[src/rtl/mem_stage_ctrl_if.sv]
// Data-memory request/ready bus between the MEM-stage controller and data memory.
interface mem_stage_ctrl_if #(
  parameter int ADDR_W = 32
);
  logic              mem_req;
  logic              mem_we;
  logic [ADDR_W-1:0] mem_addr;
  logic [31:0]       mem_wdata;
  logic [3:0]        mem_be;
  logic [31:0]       mem_rdata;
  logic              mem_ready;

  modport master (
    output mem_req, mem_we, mem_addr, mem_wdata, mem_be,
    input  mem_rdata, mem_ready
  );

  modport slave (
    input  mem_req, mem_we, mem_addr, mem_wdata, mem_be,
    output mem_rdata, mem_ready
  );
endinterface

[src/rtl/mem_stage_ctrl.sv]
// MEM-stage controller: decodes the M control vector and opcode, runs the
// data-memory handshake with wait states and timeout, extracts/extends load
// data, stalls the pipeline while busy and resolves BEQ/BNE.
module mem_stage_ctrl #(
  parameter int ADDR_W  = 32,
  parameter int TIMEOUT = 255
) (
  input  logic              clk,
  input  logic              rst,
  input  logic              in_valid,
  input  logic [5:0]        opcode,
  input  logic [2:0]        m_ctrl,
  input  logic              zero,
  input  logic [ADDR_W-1:0] alu_result,
  input  logic [31:0]       store_data,
  mem_stage_ctrl_if.master  bus,
  output logic              stall,
  output logic              pcsrc,
  output logic [31:0]       load_data,
  output logic              load_valid,
  output logic              err
);

  localparam logic [5:0] OP_BEQ = 6'h04;
  localparam logic [5:0] OP_BNE = 6'h05;
  localparam logic [5:0] OP_LB  = 6'h20;
  localparam logic [5:0] OP_LH  = 6'h21;
  localparam logic [5:0] OP_LBU = 6'h24;
  localparam logic [5:0] OP_LHU = 6'h25;
  localparam logic [5:0] OP_SB  = 6'h28;
  localparam logic [5:0] OP_SH  = 6'h29;

  // Counter only needs to reach TIMEOUT-1; TIMEOUT=0 disables the abort path.
  localparam int              CNT_W   = (TIMEOUT < 2) ? 1 : $clog2(TIMEOUT + 1);
  localparam logic [CNT_W-1:0] TO_LAST = CNT_W'(TIMEOUT - 1);
  localparam bit              TO_EN   = (TIMEOUT != 0);

  typedef enum logic {ST_IDLE = 1'b0, ST_WAIT = 1'b1} state_t;
  typedef enum logic [1:0] {SZ_BYTE = 2'd0, SZ_HALF = 2'd1, SZ_WORD = 2'd2} size_t;

  // Pick the addressed lane and sign/zero extend it to 32 bits.
  function automatic logic [31:0] extract_load(input logic [31:0] rdata, input logic [1:0] lo,
                                               input size_t sz, input logic uns);
    logic [7:0]  b;
    logic [15:0] h;
    logic [31:0] res;
    b = rdata[{lo, 3'b000} +: 8];
    h = lo[1] ? rdata[31:16] : rdata[15:0];
    case (sz)
      SZ_BYTE: res = uns ? {24'h000000, b} : {{24{b[7]}}, b};
      SZ_HALF: res = uns ? {16'h0000, h} : {{16{h[15]}}, h};
      default: res = rdata;
    endcase
    return res;
  endfunction

  state_t            state_r, state_nxt_s;
  logic [CNT_W-1:0]  cnt_r, cnt_nxt_s;
  logic              req_r, req_nxt_s;
  logic              we_r, we_nxt_s;
  logic [ADDR_W-1:0] addr_r, addr_nxt_s;
  logic [31:0]       wdata_r, wdata_nxt_s;
  logic [3:0]        be_r, be_nxt_s;
  logic [1:0]        lo_r, lo_nxt_s;
  size_t             size_r, size_nxt_s;
  logic              uns_r, uns_nxt_s;
  logic [31:0]       load_data_r, load_data_nxt_s;
  logic              load_valid_r, load_valid_nxt_s;
  logic              err_r, err_nxt_s;

  size_t             size_s;
  logic              uns_s;
  logic              is_mem_s;
  logic              illegal_s;
  logic              misalign_s;
  logic [1:0]        lo_s;
  logic [3:0]        be_s;
  logic [31:0]       wdata_s;
  logic              br_take_s;

  assign is_mem_s  = m_ctrl[1] | m_ctrl[2];
  assign illegal_s = m_ctrl[1] & m_ctrl[2];
  assign lo_s      = alu_result[1:0];

  // Access size and signedness; sizing opcodes count only with their matching m_ctrl bit.
  always_comb begin
    size_s = SZ_WORD;
    uns_s  = 1'b0;
    if (m_ctrl[2] & ~m_ctrl[1]) begin
      case (opcode)
        OP_SB:   size_s = SZ_BYTE;
        OP_SH:   size_s = SZ_HALF;
        default: size_s = SZ_WORD;
      endcase
    end else if (m_ctrl[1] & ~m_ctrl[2]) begin
      case (opcode)
        OP_LB:   size_s = SZ_BYTE;
        OP_LH:   size_s = SZ_HALF;
        OP_LBU:  begin size_s = SZ_BYTE; uns_s = 1'b1; end
        OP_LHU:  begin size_s = SZ_HALF; uns_s = 1'b1; end
        default: size_s = SZ_WORD;
      endcase
    end else begin
      size_s = SZ_WORD;
    end
  end

  // Alignment check, byte enables and lane-replicated store data.
  always_comb begin
    case (size_s)
      SZ_BYTE: begin
        misalign_s = 1'b0;
        be_s       = 4'b0001 << lo_s;
        wdata_s    = {4{store_data[7:0]}};
      end
      SZ_HALF: begin
        misalign_s = lo_s[0];
        be_s       = lo_s[1] ? 4'b1100 : 4'b0011;
        wdata_s    = {2{store_data[15:0]}};
      end
      default: begin
        misalign_s = (lo_s != 2'b00);
        be_s       = 4'b1111;
        wdata_s    = store_data;
      end
    endcase
  end

  // Branch condition for BEQ/BNE; any other opcode never branches.
  always_comb begin
    case (opcode)
      OP_BEQ:  br_take_s = zero;
      OP_BNE:  br_take_s = ~zero;
      default: br_take_s = 1'b0;
    endcase
  end

  // Next-state, request fields, stall and branch resolution.
  always_comb begin
    state_nxt_s      = state_r;
    cnt_nxt_s        = cnt_r;
    req_nxt_s        = req_r;
    we_nxt_s         = we_r;
    addr_nxt_s       = addr_r;
    wdata_nxt_s      = wdata_r;
    be_nxt_s         = be_r;
    lo_nxt_s         = lo_r;
    size_nxt_s       = size_r;
    uns_nxt_s        = uns_r;
    load_data_nxt_s  = load_data_r;
    load_valid_nxt_s = 1'b0;
    err_nxt_s        = 1'b0;
    stall            = 1'b0;
    pcsrc            = 1'b0;
    case (state_r)
      ST_IDLE: begin
        pcsrc = in_valid & m_ctrl[0] & br_take_s;
        if (in_valid & illegal_s) begin
          err_nxt_s = 1'b1;
        end else if (in_valid & is_mem_s & misalign_s) begin
          err_nxt_s = 1'b1;
        end else if (in_valid & is_mem_s) begin
          stall       = 1'b1;
          state_nxt_s = ST_WAIT;
          cnt_nxt_s   = '0;
          req_nxt_s   = 1'b1;
          we_nxt_s    = m_ctrl[2];
          addr_nxt_s  = {alu_result[ADDR_W-1:2], 2'b00};
          wdata_nxt_s = wdata_s;
          be_nxt_s    = be_s;
          lo_nxt_s    = lo_s;
          size_nxt_s  = size_s;
          uns_nxt_s   = uns_s;
        end else begin
          state_nxt_s = ST_IDLE;
        end
      end
      ST_WAIT: begin
        stall = ~bus.mem_ready;
        if (bus.mem_ready) begin
          req_nxt_s   = 1'b0;
          state_nxt_s = ST_IDLE;
          if (!we_r) begin
            load_data_nxt_s  = extract_load(bus.mem_rdata, lo_r, size_r, uns_r);
            load_valid_nxt_s = 1'b1;
          end else begin
            load_valid_nxt_s = 1'b0;
          end
        end else if (TO_EN && (cnt_r == TO_LAST)) begin
          req_nxt_s   = 1'b0;
          err_nxt_s   = 1'b1;
          state_nxt_s = ST_IDLE;
        end else begin
          cnt_nxt_s = cnt_r + CNT_W'(1);
        end
      end
      default: begin
        state_nxt_s = ST_IDLE;
        req_nxt_s   = 1'b0;
      end
    endcase
  end

  // State and registered outputs; synchronous reset returns everything to idle zeros.
  always_ff @(posedge clk) begin
    if (rst) begin
      state_r      <= ST_IDLE;
      cnt_r        <= '0;
      req_r        <= 1'b0;
      we_r         <= 1'b0;
      addr_r       <= '0;
      wdata_r      <= 32'h0000_0000;
      be_r         <= 4'b0000;
      lo_r         <= 2'b00;
      size_r       <= SZ_WORD;
      uns_r        <= 1'b0;
      load_data_r  <= 32'h0000_0000;
      load_valid_r <= 1'b0;
      err_r        <= 1'b0;
    end else begin
      state_r      <= state_nxt_s;
      cnt_r        <= cnt_nxt_s;
      req_r        <= req_nxt_s;
      we_r         <= we_nxt_s;
      addr_r       <= addr_nxt_s;
      wdata_r      <= wdata_nxt_s;
      be_r         <= be_nxt_s;
      lo_r         <= lo_nxt_s;
      size_r       <= size_nxt_s;
      uns_r        <= uns_nxt_s;
      load_data_r  <= load_data_nxt_s;
      load_valid_r <= load_valid_nxt_s;
      err_r        <= err_nxt_s;
    end
  end

  assign bus.mem_req   = req_r;
  assign bus.mem_we    = we_r;
  assign bus.mem_addr  = addr_r;
  assign bus.mem_wdata = wdata_r;
  assign bus.mem_be    = be_r;
  assign load_data     = load_data_r;
  assign load_valid    = load_valid_r;
  assign err           = err_r;

endmodule

[src/flat_wrapper.sv]
// flat-port wrapper written by rule: the top's interface ports become plain ports
module mem_stage_ctrl_flat 
#(
  parameter int ADDR_W  = 32,
  parameter int TIMEOUT = 255
)
  (clk, rst, in_valid, opcode, m_ctrl, zero, alu_result, store_data, stall, pcsrc, load_data, load_valid, err, bus_mem_req, bus_mem_we, bus_mem_addr, bus_mem_wdata, bus_mem_be, bus_mem_rdata, bus_mem_ready);
  mem_stage_ctrl_if #(.ADDR_W(ADDR_W)) bus_i ();
  input  logic clk;
  input  logic rst;
  input  logic in_valid;
  input  logic [5:0] opcode;
  input  logic [2:0] m_ctrl;
  input  logic zero;
  input  logic [ADDR_W-1:0] alu_result;
  input  logic [31:0] store_data;
  output logic stall;
  output logic pcsrc;
  output logic [31:0] load_data;
  output logic load_valid;
  output logic err;
  output wire logic [$bits(bus_i.mem_req)-1:0] bus_mem_req;
  output wire logic [$bits(bus_i.mem_we)-1:0] bus_mem_we;
  output wire logic [$bits(bus_i.mem_addr)-1:0] bus_mem_addr;
  output wire logic [$bits(bus_i.mem_wdata)-1:0] bus_mem_wdata;
  output wire logic [$bits(bus_i.mem_be)-1:0] bus_mem_be;
  input wire logic [$bits(bus_i.mem_rdata)-1:0] bus_mem_rdata;
  input wire logic [$bits(bus_i.mem_ready)-1:0] bus_mem_ready;
  assign bus_mem_req = bus_i.mem_req;
  assign bus_mem_we = bus_i.mem_we;
  assign bus_mem_addr = bus_i.mem_addr;
  assign bus_mem_wdata = bus_i.mem_wdata;
  assign bus_mem_be = bus_i.mem_be;
  assign bus_i.mem_rdata = bus_mem_rdata;
  assign bus_i.mem_ready = bus_mem_ready;
  mem_stage_ctrl #(.ADDR_W(ADDR_W), .TIMEOUT(TIMEOUT)) u_core (.clk(clk), .rst(rst), .in_valid(in_valid), .opcode(opcode), .m_ctrl(m_ctrl), .zero(zero), .alu_result(alu_result), .store_data(store_data), .bus(bus_i), .stall(stall), .pcsrc(pcsrc), .load_data(load_data), .load_valid(load_valid), .err(err));
endmodule
[config.mk]
export PLATFORM = ihp-sg13g2
export DESIGN_NAME = mem_stage_ctrl_flat
export DESIGN_NICKNAME = d
export VERILOG_FILES = /design/src/rtl/mem_stage_ctrl_if.sv /design/src/rtl/mem_stage_ctrl.sv /design/src/flat_wrapper.sv
export SDC_FILE = /design/constraint.sdc
export NUM_CORES = 1
export LEC_CHECK = 0
export BUFFER_PORTS_ARGS = -buffer_cell sg13g2_buf_4
export CORE_MARGIN = 24
export CORE_UTILIZATION = 49
export CTS_CLUSTER_DIAMETER = 50
export DETAILED_ROUTE_END_ITERATION = 8
export PLACE_DENSITY = 0.72
export SETUP_SLACK_MARGIN = 0.05
export SKIP_LAST_GASP = 1
export SYNTH_ARGS = -nofsm -noshare
export SYNTH_HDL_FRONTEND = slang
export SYNTH_SLANG_ARGS = --single-unit
[constraint.sdc]
create_clock -name clk -period 3.3 [get_ports clk]
set_input_delay 0.495 -clock clk [delete_from_list [all_inputs] [get_ports clk]]
set_output_delay 0.495 -clock clk [all_outputs]
set_load 0.03 [all_outputs]
Word level (Yosys, flattened, before mapping)
Cells that the tools add are included.

word-level totals
  register bits = 116
  word-level logic and storage cells = 103
  output and inout port bits = 106
  bits of input ports = 110

operators by class
  add/subtract/negate cells = 1
  bitwise logic cells = 17
  muxes and demuxes = 42
  equality and inequality tests = 17
  shift-type cells = 2
  reductions and logical operators = 11

operators with widths
  kind                 number
  $pmux 32 s2          2
  $mux 32              2
  $mux 8               5
  $eq 6x6->1 const B   6
  $shiftx 32x6->8      1
  $mux 1               19
  $mux 16              1
  $pmux 8 s2           1
  $eq 6x3->1 const B   2
  $pmux 1 s2           6
  $add 8x1->8 const B  1
  $and 1x1->1          8
  $eq 8x8->1 const B   1
  $ne 2x2->1 const B   4
  $not 1->1            8
  $pmux 2 s2           2
  $pmux 4 s2           1
  $reduce_and 4->1     2
  $reduce_or 2->1      3
  $reduce_and 5->1     1
  $eq 2x1->1 const B   2
  $logic_not 2->1      2
  $mux 2               2
  $mux 4               1
  7 further kinds      7

Depth between registers and ports, before layout
Gate-level depths: netlist of the first run.

  depth in word-level cells = 11
  gate-level depth with buffers = 9
  mapped depth without buffers = 5

Least setup slack after synthesis of the first run
Ideal clock, no wire load.

  kind = input-to-output
  from = in opcode[0]
  to = out pcsrc
  cell stages on the path = 5
  data required time = 2805 ps
  path slack = 1353 ps
  path buffers = 2
  data arrival time = 1452 ps
  path through = buf_4 > buf_1 > xor2_1 > nand4_1 > nor4_1

between the ends
  word-level cells in the longest chain between the ends = 4
  elaborated cells between the ends (all ways) = 5
  classes of those cells = eq/ne (2); mux (2); bitwise (1)

ends and longest elaborated chain
  element             RTL line               text
  start: declaration  flat_wrapper.sv:12     input logic [5:0] opcode;
  $eq 6x3->1          mem_stage_ctrl.sv:131  case (opcode)
  $pmux 1 s2 *        mem_stage_ctrl.sv:131
  $and 1x1->1 *       mem_stage_ctrl.sv:157  pcsrc = in_valid & m_ctrl[0] & br_take_s;
  $mux 1 *            mem_stage_ctrl.sv:155  case (state_r)
  end: declaration    flat_wrapper.sv:18     output logic pcsrc;

Mark *: on every way between the ends. The rest lies on a longest branch, timed or not.

Final worst setup path of the first run
  from = in m_ctrl[1]
  to = out stall

between the ends
  word-level cells in the longest chain between the ends = 9
  elaborated cells between the ends (all ways) = 17
  classes of those cells = eq/ne (1); mux (7); bitwise (8); reduce/logical (1)

ends and longest elaborated chain
  element                                               RTL line                                    text
  start: declaration                                    flat_wrapper.sv:13                          input logic [2:0] m_ctrl;
  $and 1x1->1 / $not 1->1 (equally long branches)       mem_stage_ctrl.sv:95, mem_stage_ctrl.sv:89
  $mux 2 / $and 1x1->1 (equally long branches)          mem_stage_ctrl.sv:95, mem_stage_ctrl.sv:89
  $mux 2                                                mem_stage_ctrl.sv:89                        if (m_ctrl[2] & ~m_ctrl[1]) begin
  $eq 2x1->1 / $logic_not 2->1 (equally long branches)  mem_stage_ctrl.sv:110                       case (size_s)
  $pmux 1 s2                                            mem_stage_ctrl.sv:110
  $and 1x1->1                                           mem_stage_ctrl.sv:160                       end else if (in_valid & is_mem_s & misalign_s) begin
  $mux 1                                                mem_stage_ctrl.sv:160
  $mux 1 *                                              mem_stage_ctrl.sv:158                       if (in_valid & illegal_s) begin
  $pmux 1 s2 *                                          mem_stage_ctrl.sv:155
  end: declaration                                      flat_wrapper.sv:17                          output logic stall;

Marks and branches as above.

==> out/qor.txt, run 1 <==
Post-synth top cells: dfrbpq_1 (116), nor2b_1 (97), mux2_1 (66)
detailed placement HPWL: 25030 µm
Skew-Pair Late Insertion Delay: 370 ps
tap cells: 0
die width: 204.6 µm
Worst Setup SP: m_ctrl[1]
Peak VDD IR: 0.003136 V
first drt pass iteration count: 4
Cell Area, Placed: 15840 µm²
Max-Cap Viols: 0
Synth area leaders: dfrbpq_1 (47%), mux2_1 (10%), nor2b_1 (7.3%)
Avg WL per Cell: 27.30 µm
Tot GR Track Use: 9.753%
P&R area growth vs syn: 44.91%
Resized cells post-CTS: 0
Worst-path clk slew: 20 ps
Final Hold Viols: 0
busiest grt layer: Metal2
CP max-delay cell: and2_1
Metal2 Usage GRT: 24.51%
Cells after DPL: 1061
Worst Tran Pin Value: 773.4 ps
family with the most delay on the worst path: simple AND/OR/NAND/NOR gates
FF/Latch Area: 5683 µm²
top_reg_cell synth: dfrbpq_1
slowest stage delay, CP: 240 ps
final critical-path share of the clock period: 61.46%
pin count of the biggest net entering global routing: 17
Finished Layout Cells: 1122
Syn Inst Count: 725
Syn. warnings: 1
Mapped Area: 12010 µm²
Final Wtd Congestion: 0.5866
Hold Crit Class: register to register
Die ar.: 41860 µm²
share of cells above drive strength 1: 23.71%
DRT antenna net count: 0
CP bufs+invs: 3
Hold Crit Start: u_core.load_data[4]
Metal4 Track Usage GR: 0.07345%
Seq/Total Area, Yosys: 47.30%
initial antenna violation count: 0
H-tree Lvls: 5
TritonCTS clock tree: done
DRC viols: 0
Req. time, crit path: 2800 ps
RSZ-0062 raised after global routing: false
gr ovfl total: 0
root buffer cell: buf_8
Worst Path Class, Setup: input pin to primary output
IO Pins: 216
Multi-input gate area: 5378 µm²
Final min period: 2028 ps
Max Root-Sink Buffers: 3
Slew HR: 69.16%
PD cells: 257.7 nW/µm²
# rows: 40
DIE HEIGHT: 204.6 µm
DR iter-0 viols: 326
# setup viols final: 0
Vias/cell: 5.453
number of diodes: 0
initial core utilization: 50.78%
vias in the first global route: 6466
fin util: 73.59%
maximum clock frequency: 0.4931 GHz
fin. max-slew vios: 0
clk_skew: 5.407 ps
CTS hold repair buffers: 0
Post-CTS Setup Inserts: 0
top-area cell type share of the netlist area: 47.30%
LEAKAGE: 533.9 nW
clock sink count: 116
Arr. time, crit path: 1530 ps
run status: finished, violations left
Worst Setup End Kind: primary output
Mapped Avg Cell Area: 16.57 µm²
Metal4 Wirelength: 648 µm
leading area contributor after synthesis: dfrbpq_1
fin area: 17410 µm²
critical path launch point type: input pin
Post-Route WL: 30630 µm
Metal3 Wirelength: 13600 µm
grt Metal3 use: 15.40%
count leader, synth: dfrbpq_1
Setup TNS: 0 ps
Crit path top cell by count: buf_4
fill count: 1062
failing checks: fanout limit
final net count: 1222
IO Port Bufs: 213
Critical Path, Cell by Cell: buf_4, nor2b_2, a22oi_1, buf_1, o21ai_1, and2_1, nand2b_1, buf_4
Metal2 WL: 16370 µm
via count: 6118
max-fanout violation count: 1
TritonCTS buffer count: 49
RR Startpoint: u_core.state_r
Core Footprint: 23660 µm²
synthesized flop and latch total: 116
CP Max Fanout: 8
first-pass GRT wire length: 46380 µm
Synth cell types: 33
logic make-up (layout without fill, tap and decap cells):
family	count (synthesis)	after routing	share of synthesized area, %
AO/OA/AOI/OAI	150	150	13.81
XOR/XNOR	2	2	0.2416
buffers and inverters	121	402	7.823
flip-flops	116	116	47.30
multiplexers	67	67	10.28
other	2	118	0.1208
AND/OR/NAND/NOR	267	267	20.42
state kept, by name, indices dropped and copies added (netlist names):
register              cells
u_core.load_data         32
u_core.bus.mem_be         4
u_core.load_valid         1
u_core.state_r            1
u_core.uns_r              1
u_core.cnt_r              8
u_core.bus.mem_req        1
u_core.err                1
u_core.bus.mem_wdata     32
u_core.lo_r               2
u_core.bus.mem_we         1
u_core.size_r             2
u_core.bus.mem_addr      30
placed cells by master, fill, tap and decap left out, drive strengths merged, types with 10 or more instances in the layout:
cell	Yosys	layout
nor2b	98	98
nor3	14	14
inv	54	66
nor2	20	20
nand4	10	10
buf	67	336
a221oi	29	29
mux2	66	66
a21o	34	34
nand3b	16	16
tiehi	1	116
or3	16	16
nand2	61	61
a21oi	50	50
o21ai	27	27
dfrbpq	116	116
a22oi	10	10
path summary, 6_finish.rpt:
kind,depth (start not counted),end,slack (ps)
hold / removal,2,u_core.load_data[4],300
setup reg to reg,7,u_core.bus.mem_addr[28],1540
hold reg to reg,2,u_core.load_data[4],300
setup / recovery,8,stall,1270
area by class of cell:
| class | count | share of cell area (%) |
|---|---|---|
| Tie cell | 118 | 4.919 |
| Clock inverter | 12 | 0.3752 |
| Inverter | 54 | 1.688 |
| Clock buffer | 49 | 8.639 |
| Timing Repair Buffer | 287 | 20.85 |
| Multi-Input combinational cell | 486 | 30.89 |
| Sequential cell | 116 | 32.64 |
routing by layer:
metal,vias up,share of wire [%]
Metal2,2757,53
Metal5,-,0.029
Metal3,117,44
Metal1,3238,-
Metal4,6,2.1
power breakdown:
part           internal (mW)  switching, mW
Combinational          0.226          0.229
Clock                   1.44          0.570
Sequential              1.99         0.0269
worst register-to-register path: stages (launching register included):
cell and delay [ps]:
dfrbpq_1 200, nand2b_1 140, nor2b_1 170, and2_1 260
buf_2 190, buf_1 220, buf_1 250, mux2_1 210
metrics by stage:
| step | hold WS [ps] | power (mW) | setup WS, ps |
|---|---|---|---|
| floorplan | 292.7 | 2.281 | 1353 |
| global placement | 291.4 | 2.474 | 1074 |
| detailed placement | 296.7 | 2.483 | 1004 |
| CTS | 304.2 | 4.503 | 1270 |
| global route | 310.6 | 4.629 | 1149 |
| finish | 298.0 | 4.487 | 1272 |
Note: power is estimated with default switching activity, not from simulation.
==> run 2, diff against run 1 <==
--- a/config.mk
+++ b/config.mk
@@ -7,10 +7,10 @@
 export LEC_CHECK = 0
 export BUFFER_PORTS_ARGS = -buffer_cell sg13g2_buf_4
 export CORE_MARGIN = 24
-export CORE_UTILIZATION = 49
+export CORE_UTILIZATION = 48
 export CTS_CLUSTER_DIAMETER = 50
 export DETAILED_ROUTE_END_ITERATION = 8
-export PLACE_DENSITY = 0.72
+export PLACE_DENSITY = 0.74
 export SETUP_SLACK_MARGIN = 0.05
 export SKIP_LAST_GASP = 1
 export SYNTH_ARGS = -nofsm -noshare
==> constraint.sdc (replaced) <==
create_clock -name clk -period 1.7 [get_ports clk]
set_input_delay 0.255 -clock clk [delete_from_list [all_inputs] [get_ports clk]]
set_output_delay 0.255 -clock clk [all_outputs]
set_load 0.03 [all_outputs]
==> run 2 against run 1 <==
The flow still finishes with violations (fanout limit). Sequential power is 94% higher. Total power is 93% higher. Via count down 2.0%. Largest cell class unchanged. Critical endpoint unchanged. Critical path type is now register to primary output.
==> out/qor.txt, run 2 (synthesized netlist as in run 1, its figures left out) <==
Cell Area, Placed: 15940 µm² (was 15840 µm²)
Setup TNS: 0 ps (unchanged)
via count: 5997 (was 6118)
Post-Route WL: 29960 µm (was 30630 µm)
# setup viols final: 0 (unchanged)
max-fanout violation count: 1 (unchanged)
Die ar.: 42520 µm² (was 41860 µm²)
Reg power frac: 45.0% (was 44.9%)
Peak VDD IR: 0.008113 V (was 0.003136 V)
LEAKAGE: 562.6 nW (was 533.9 nW)
crit path setup slack, layout: 212.9 ps (was 1272 ps)
most frequent cells in the layout: buf_4 (214), dfrbpq_1 (116), tiehi (116) (was buf_4 (213), dfrbpq_1 (116), tiehi (116))
TritonCTS clock tree: done (unchanged)
hold depth: 3 (was 2)
die width: 206.2 µm (was 204.6 µm)
pin count of the biggest net entering global routing: 17 (unchanged)
critical path launch point type: register (was input pin)
worst r2r path cells: 7 (unchanged)
IO Pins: 216 (unchanged)
root buffer cell: buf_8 (unchanged)
power consumption: 8.678 mW (was 4.487 mW)
number of diodes: 0 (unchanged)
final net count: 1232 (was 1222)
IO Port Bufs: 213 (unchanged)
Max-Cap Viols: 0 (unchanged)
fin area: 17510 µm² (was 17410 µm²)
Sw Pwr: 1.567 mW (was 826.7 µW)
Max Root-Sink Buffers: 3 (unchanged)
pre-CTS setup slack: 117.7 ps (was 1004 ps)
CTS hold repair buffers: 0 (unchanged)
Logic pwr share: 10.3% (was 10.2%)
Final min period: 1487 ps
PD cells: 495.5 nW/µm² (was 257.7 nW/µm²)
Worst Setup End Kind: primary output (unchanged)
switch share: 18.06% (was 18.43%)
Skew-Pair Late Insertion Delay: 360 ps (was 370 ps)
clock sink count: 116 (unchanged)
clock power share: 44.7% (was 44.9%)
most common cell after layout, fill and taps aside: buf_4 (unchanged)
first-pass GRT wire length: 45270 µm (was 46380 µm)
Metal2 Usage GRT: 23.25% (was 24.51%)
failing checks: fanout limit (unchanged)
Hold Crit Class: input pin to register (was register to register)
gr ovfl total: 0 (unchanged)
Core Footprint: 24470 µm² (was 23660 µm²)
initial antenna violation count: 0 (unchanged)
Final Wtd Congestion: 0.5856 (was 0.5866)
maximum clock frequency: 0.6725 GHz
Worst Path Class, Setup: register to primary output (was input pin to primary output)
share of cells above drive strength 1: 23.94% (was 23.71%)
Worst-path clk slew: 20 ps (about the same)
Final Hold Viols: 0 (unchanged)
Slew HR: 86.12% (was 69.16%)
tap cells: 0 (unchanged)
H-tree Lvls: 5 (unchanged)
clk_skew: 3.312 ps (was 5.407 ps)
run status: finished, violations left (unchanged)
P&R area growth vs syn: 45.76% (was 44.91%)
Int Power: 7.110 mW (was 3.659 mW)
grt Metal3 use: 15.45% (was 15.40%)
final critical-path share of the clock period: 87.47%
Tot GR Track Use: 9.473% (was 9.753%)
DIE HEIGHT: 206.2 µm (was 204.6 µm)
DR iter-0 viols: 302 (was 326)
initial core utilization: 49.09% (was 50.78%)
Metal4 Track Usage GR: 0% (was 0.07345%)
Req. time, crit path: 1440 ps (was 2800 ps)
Post-CTS Setup Inserts: 0 (unchanged)
Resized cells post-CTS: 0 (unchanged)
Avg WL per Cell: 26.46 µm (was 27.30 µm)
Vias/cell: 5.298 (was 5.453)
DRT antenna net count: 0 (unchanged)
detailed placement HPWL: 24540 µm (was 25030 µm)
RSZ-0062 raised after global routing: false (unchanged)
Arr. time, crit path: 1230 ps (was 1530 ps)
first drt pass iteration count: 4 (unchanged)
Worst Tran Pin Value: 348.1 ps (was 773.4 ps)
fin. max-slew vios: 0 (unchanged)
internal reg-to-reg setup slack: 410 ps (was 1540 ps)
CP Max Fanout: 7 (was 8)
DRC viols: 0 (unchanged)
Fin Hold WS: 86.79 ps (was 298.0 ps)
vias in the first global route: 6420 (was 6466)
busiest grt layer: Metal2 (unchanged)
TritonCTS buffer count: 49 (unchanged)
# rows: 41 (was 40)
## run 2: layer usage
metal,routed length (µm),vias to the layer above
Metal3,13750,91
Metal2,15740,2646
Metal4,428,2
Metal1,-,3258
Metal5,36,-
## run 2: final cells by class
| type | count | area [µm²] |
|---|---|---|
| Sequential cell | 116 | 5683 |
| Fill cell | 1188 | 6962 |
| Multi-Input combinational cell | 486 | 5380 |
| Clock buffer | 49 | 1504 |
| Tie cell | 118 | 856.4 |
| Timing Repair Buffer | 297 | 3730 |
| Clock inverter | 12 | 65.32 |
| Inverter | 54 | 293.9 |
## run 2: critical path, cell delays in order, from the launching register on
cell	delay, ps
dfrbpq_1	190
nand2b_1	140
nor2b_1	100
and2_2	190
nand2b_1	110
buf_4	130
## run 2: power groups by stage
stage / Clock (mW) / Combinational (mW) / Sequential [mW]
after floorplan: 0 / 0.401 / 4.03
after global placement: 0 / 0.882 / 3.94
after detailed placement: 0 / 0.889 / 3.94
after CTS: 3.93 / 0.893 / 3.91
after global routing: 4.08 / 0.960 / 3.92
final: 3.88 / 0.891 / 3.91
## run 2: final timing paths
| check | end | startpoint |
|---|---|---|
| max reg2reg | u_core.bus.mem_wdata[28] | u_core.state_r |
| min reg2reg | u_core.load_data[1] | u_core.load_data[1] |
| max | stall | u_core.state_r |
| min | u_core.lo_r[1] | alu_result[1] |
## run 2: stage by stage
step | utilization [%] | instances
global route | 71.55 | 1132
floorplan | - | 841
detailed placement | 65.13 | 1071
global placement | 65.13 | 1071
finish | 71.55 | 1132
CTS | 71.55 | 1132
==> run 3, diff against run 2 <==
--- a/config.mk
+++ b/config.mk
@@ -10,7 +10,8 @@
 export CORE_UTILIZATION = 48
 export CTS_CLUSTER_DIAMETER = 50
 export DETAILED_ROUTE_END_ITERATION = 8
-export PLACE_DENSITY = 0.74
+export HOLD_SLACK_MARGIN = 0.05
+export PLACE_DENSITY = 0.78
 export SETUP_SLACK_MARGIN = 0.05
 export SKIP_LAST_GASP = 1
 export SYNTH_ARGS = -nofsm -noshare
==> run 3 against run 2 <==
The flow still finishes with violations (fanout limit). Core utilization up 0.27 points. Combinational power about the same. Critical path depth unchanged. Routed wire length up 0.77%. Setup slack better by 19 ps. Critical endpoint unchanged.
==> out/qor.txt, run 3 (synthesized netlist as in run 1, its figures left out) <==
run status: finished, violations left (unchanged)
failing checks: fanout limit (unchanged)
clk_skew: 7.888 ps (was 3.312 ps)
clock sink count: 116 (unchanged)
Metal4 Wirelength: 408 µm (was 428 µm)
H-tree Lvls: 5 (unchanged)
Post-CTS Setup Inserts: 0 (unchanged)
Tot GR Track Use: 9.431% (was 9.473%)
Final Wtd Congestion: 0.5892 (was 0.5856)
Metal2 WL: 16130 µm (was 15740 µm)
Int Power: 7.114 mW (was 7.110 mW)
die width: 206.2 µm (unchanged)
Final Hold Viols: 0 (unchanged)
Avg WL per Cell: 26.57 µm (was 26.46 µm)
Hold Crit Class: input pin to register (unchanged)
slowest stage delay, CP: 230 ps (was 190 ps)
Slew HR: 86.66% (was 86.12%)
FF/Latch Area: 5683 µm² (unchanged)
Vias/cell: 5.267 (was 5.298)
DR iter-0 viols: 255 (was 302)
initial antenna violation count: 0 (unchanged)
CP Max Fanout: 7 (unchanged)
final critical-path share of the clock period: 86.35% (was 87.47%)
maximum clock frequency: 0.6812 GHz (was 0.6725 GHz)
switch share: 18.33% (was 18.06%)
RSZ-0062 raised after global routing: false (unchanged)
Arr. time, crit path: 1210 ps (was 1230 ps)
critical path launch point type: register (unchanged)
number of diodes: 0 (unchanged)
Metal3 Wirelength: 13600 µm (was 13750 µm)
tap cells: 0 (unchanged)
Core Footprint: 24470 µm² (unchanged)
Cells after DPL: 1071 (unchanged)
fin. max-slew vios: 0 (unchanged)
DRT antenna net count: 0 (unchanged)
FF-to-FF End: u_core.bus.mem_wdata[25] (was u_core.bus.mem_wdata[28])
most common cell after layout, fill and taps aside: buf_4 (unchanged)
first drt pass iteration count: 4 (unchanged)
gr ovfl total: 0 (unchanged)
first-pass GRT wire length: 45210 µm (was 45270 µm)
detailed placement HPWL: 24340 µm (was 24540 µm)
DRC viols: 0 (unchanged)
Worst-path clk slew: 20 ps (about the same)
DIE HEIGHT: 206.2 µm (unchanged)
hold depth: 3 (unchanged)
TritonCTS buffer count: 49 (unchanged)
Worst Tran Pin Value: 334.5 ps (was 348.1 ps)
Req. time, crit path: 1440 ps (about the same)
final net count: 1236 (was 1232)
top layer in use: Metal5 (unchanged)
PD cells: 495.6 nW/µm² (was 495.5 nW/µm²)
most frequent cells in the layout: buf_4 (213), dfrbpq_1 (116), tiehi (116) (was buf_4 (214), dfrbpq_1 (116), tiehi (116))
Skew-Pair Late Insertion Delay: 360 ps (about the same)
clock power share: 44.8% (was 44.7%)
fill count: 1131 (was 1188)
Final min period: 1468 ps (was 1487 ps)
share of cells above drive strength 1: 24.12% (was 23.94%)
RR Startpoint: u_core.state_r (unchanged)
root buffer cell: buf_8 (unchanged)
IO Pins: 216 (unchanged)
Worst Path Class, Setup: register to primary output (unchanged)
# setup viols final: 0 (unchanged)
Critical Path Sink: stall (unchanged)
crit path setup slack, layout: 232.0 ps (was 212.9 ps)
Peak VDD IR: 0.01469 V (was 0.008113 V)
Logic pwr share: 10.3% (about the same)
via count: 5983 (was 5997)
max-fanout violation count: 1 (unchanged)
vias in the first global route: 6397 (was 6420)
Fin Hold WS: 91.71 ps (was 86.79 ps)
Critical Path, Cell by Cell: nand2b_1, nor2b_2, and2_2, nand2b_1, buf_4 (was nand2b_1, nor2b_1, and2_2, nand2b_1, buf_4)
worst r2r path cells: 7 (unchanged)
Sw Pwr: 1.597 mW (was 1.567 mW)
IO Port Bufs: 213 (unchanged)
Finished Layout Cells: 1136 (was 1132)
Post-Route WL: 30190 µm (was 29960 µm)
LEAKAGE: 573.4 nW (was 562.6 nW)
pin count of the biggest net entering global routing: 17 (unchanged)
Cell Area, Placed: 15940 µm² (about the same)
internal reg-to-reg setup slack: 350 ps (was 410 ps)
Max Root-Sink Buffers: 3 (unchanged)
CP max-delay cell: dfrbpq_1 (unchanged)
Setup TNS: 0 ps (unchanged)
initial core utilization: 49.09% (unchanged)
# rows: 41 (unchanged)
P&R area growth vs syn: 46.32% (was 45.76%)
fin area: 17580 µm² (was 17510 µm²)
Worst Setup SP: u_core.state_r (unchanged)
Crit path top cell by count: nand2b_1 (unchanged)
Reg power frac: 44.9% (was 45.0%)
Worst Setup End Kind: primary output (unchanged)
Max-Cap Viols: 0 (unchanged)
pre-CTS setup slack: 173.2 ps (was 117.7 ps)
Die ar.: 42520 µm² (unchanged)
TritonCTS clock tree: done (unchanged)
Multi-input gate area: 5383 µm² (was 5380 µm²)
-- run 3: power groups by stage --
stage / Sequential, mW / Combinational (mW) / Clock [mW]
final: 3.91 / 0.894 / 3.91
after detailed placement: 3.94 / 0.882 / 0
after floorplan: 4.03 / 0.401 / 0
after global placement: 3.93 / 0.875 / 0
after global routing: 3.92 / 0.964 / 4.10
after CTS: 3.91 / 0.887 / 3.94
-- run 3: routing by layer --
| layer | vias up | track usage, % |
|---|---|---|
| Metal5 | - | 0 |
| Metal2 | 2637 | 23.53 |
| Metal3 | 77 | 15.09 |
| Metal1 | 3264 | - |
| Metal4 | 5 | 0 |
-- run 3: what timing repair did --
item,in CTS,in global routing
resized for setup,0,2
hold endpoints to repair,0,4
hold buffers,0,4
endpoints found under the setup margin,0,1
-- run 3: layout make-up --
type                       count  share of cell area (%)
timing repair buffer         301                   21.58
clock inverter                12                  0.3716
tie                          118                   4.872
sequential                   116                   32.33
inverter                      54                   1.672
clock buffer                  49                   8.556
multi-input combinational    486                   30.62
-- run 3: worst min-delay path by stage --
stage,from,end
global route,bus_mem_rdata[25],u_core.load_data[25]
floorplan,u_core.cnt_r[7],u_core.cnt_r[7]
finish,alu_result[1],u_core.lo_r[1]
global placement,u_core.bus.mem_be[1],u_core.bus.mem_be[1]
CTS,bus_mem_rdata[26],u_core.load_data[26]
detailed placement,u_core.bus.mem_be[1],u_core.bus.mem_be[1]
-- run 3: worst max-delay path, delay by kind of cell, from the launching register on --
kind | cells | cell delay [ps]
DFF | 1 | 230
buffers and inverters | 1 | 130
and+or+nand+nor | 4 | 490
-- run 3: metrics by stage --
step	total power, mW	util [%]
6_report	8.712	71.83
3_5_place_dp	4.821	65.13
3_3_place_gp	4.809	65.13
5_1_grt	8.983	71.83
4_1_cts	8.742	71.54
2_1_floorplan	4.428	-
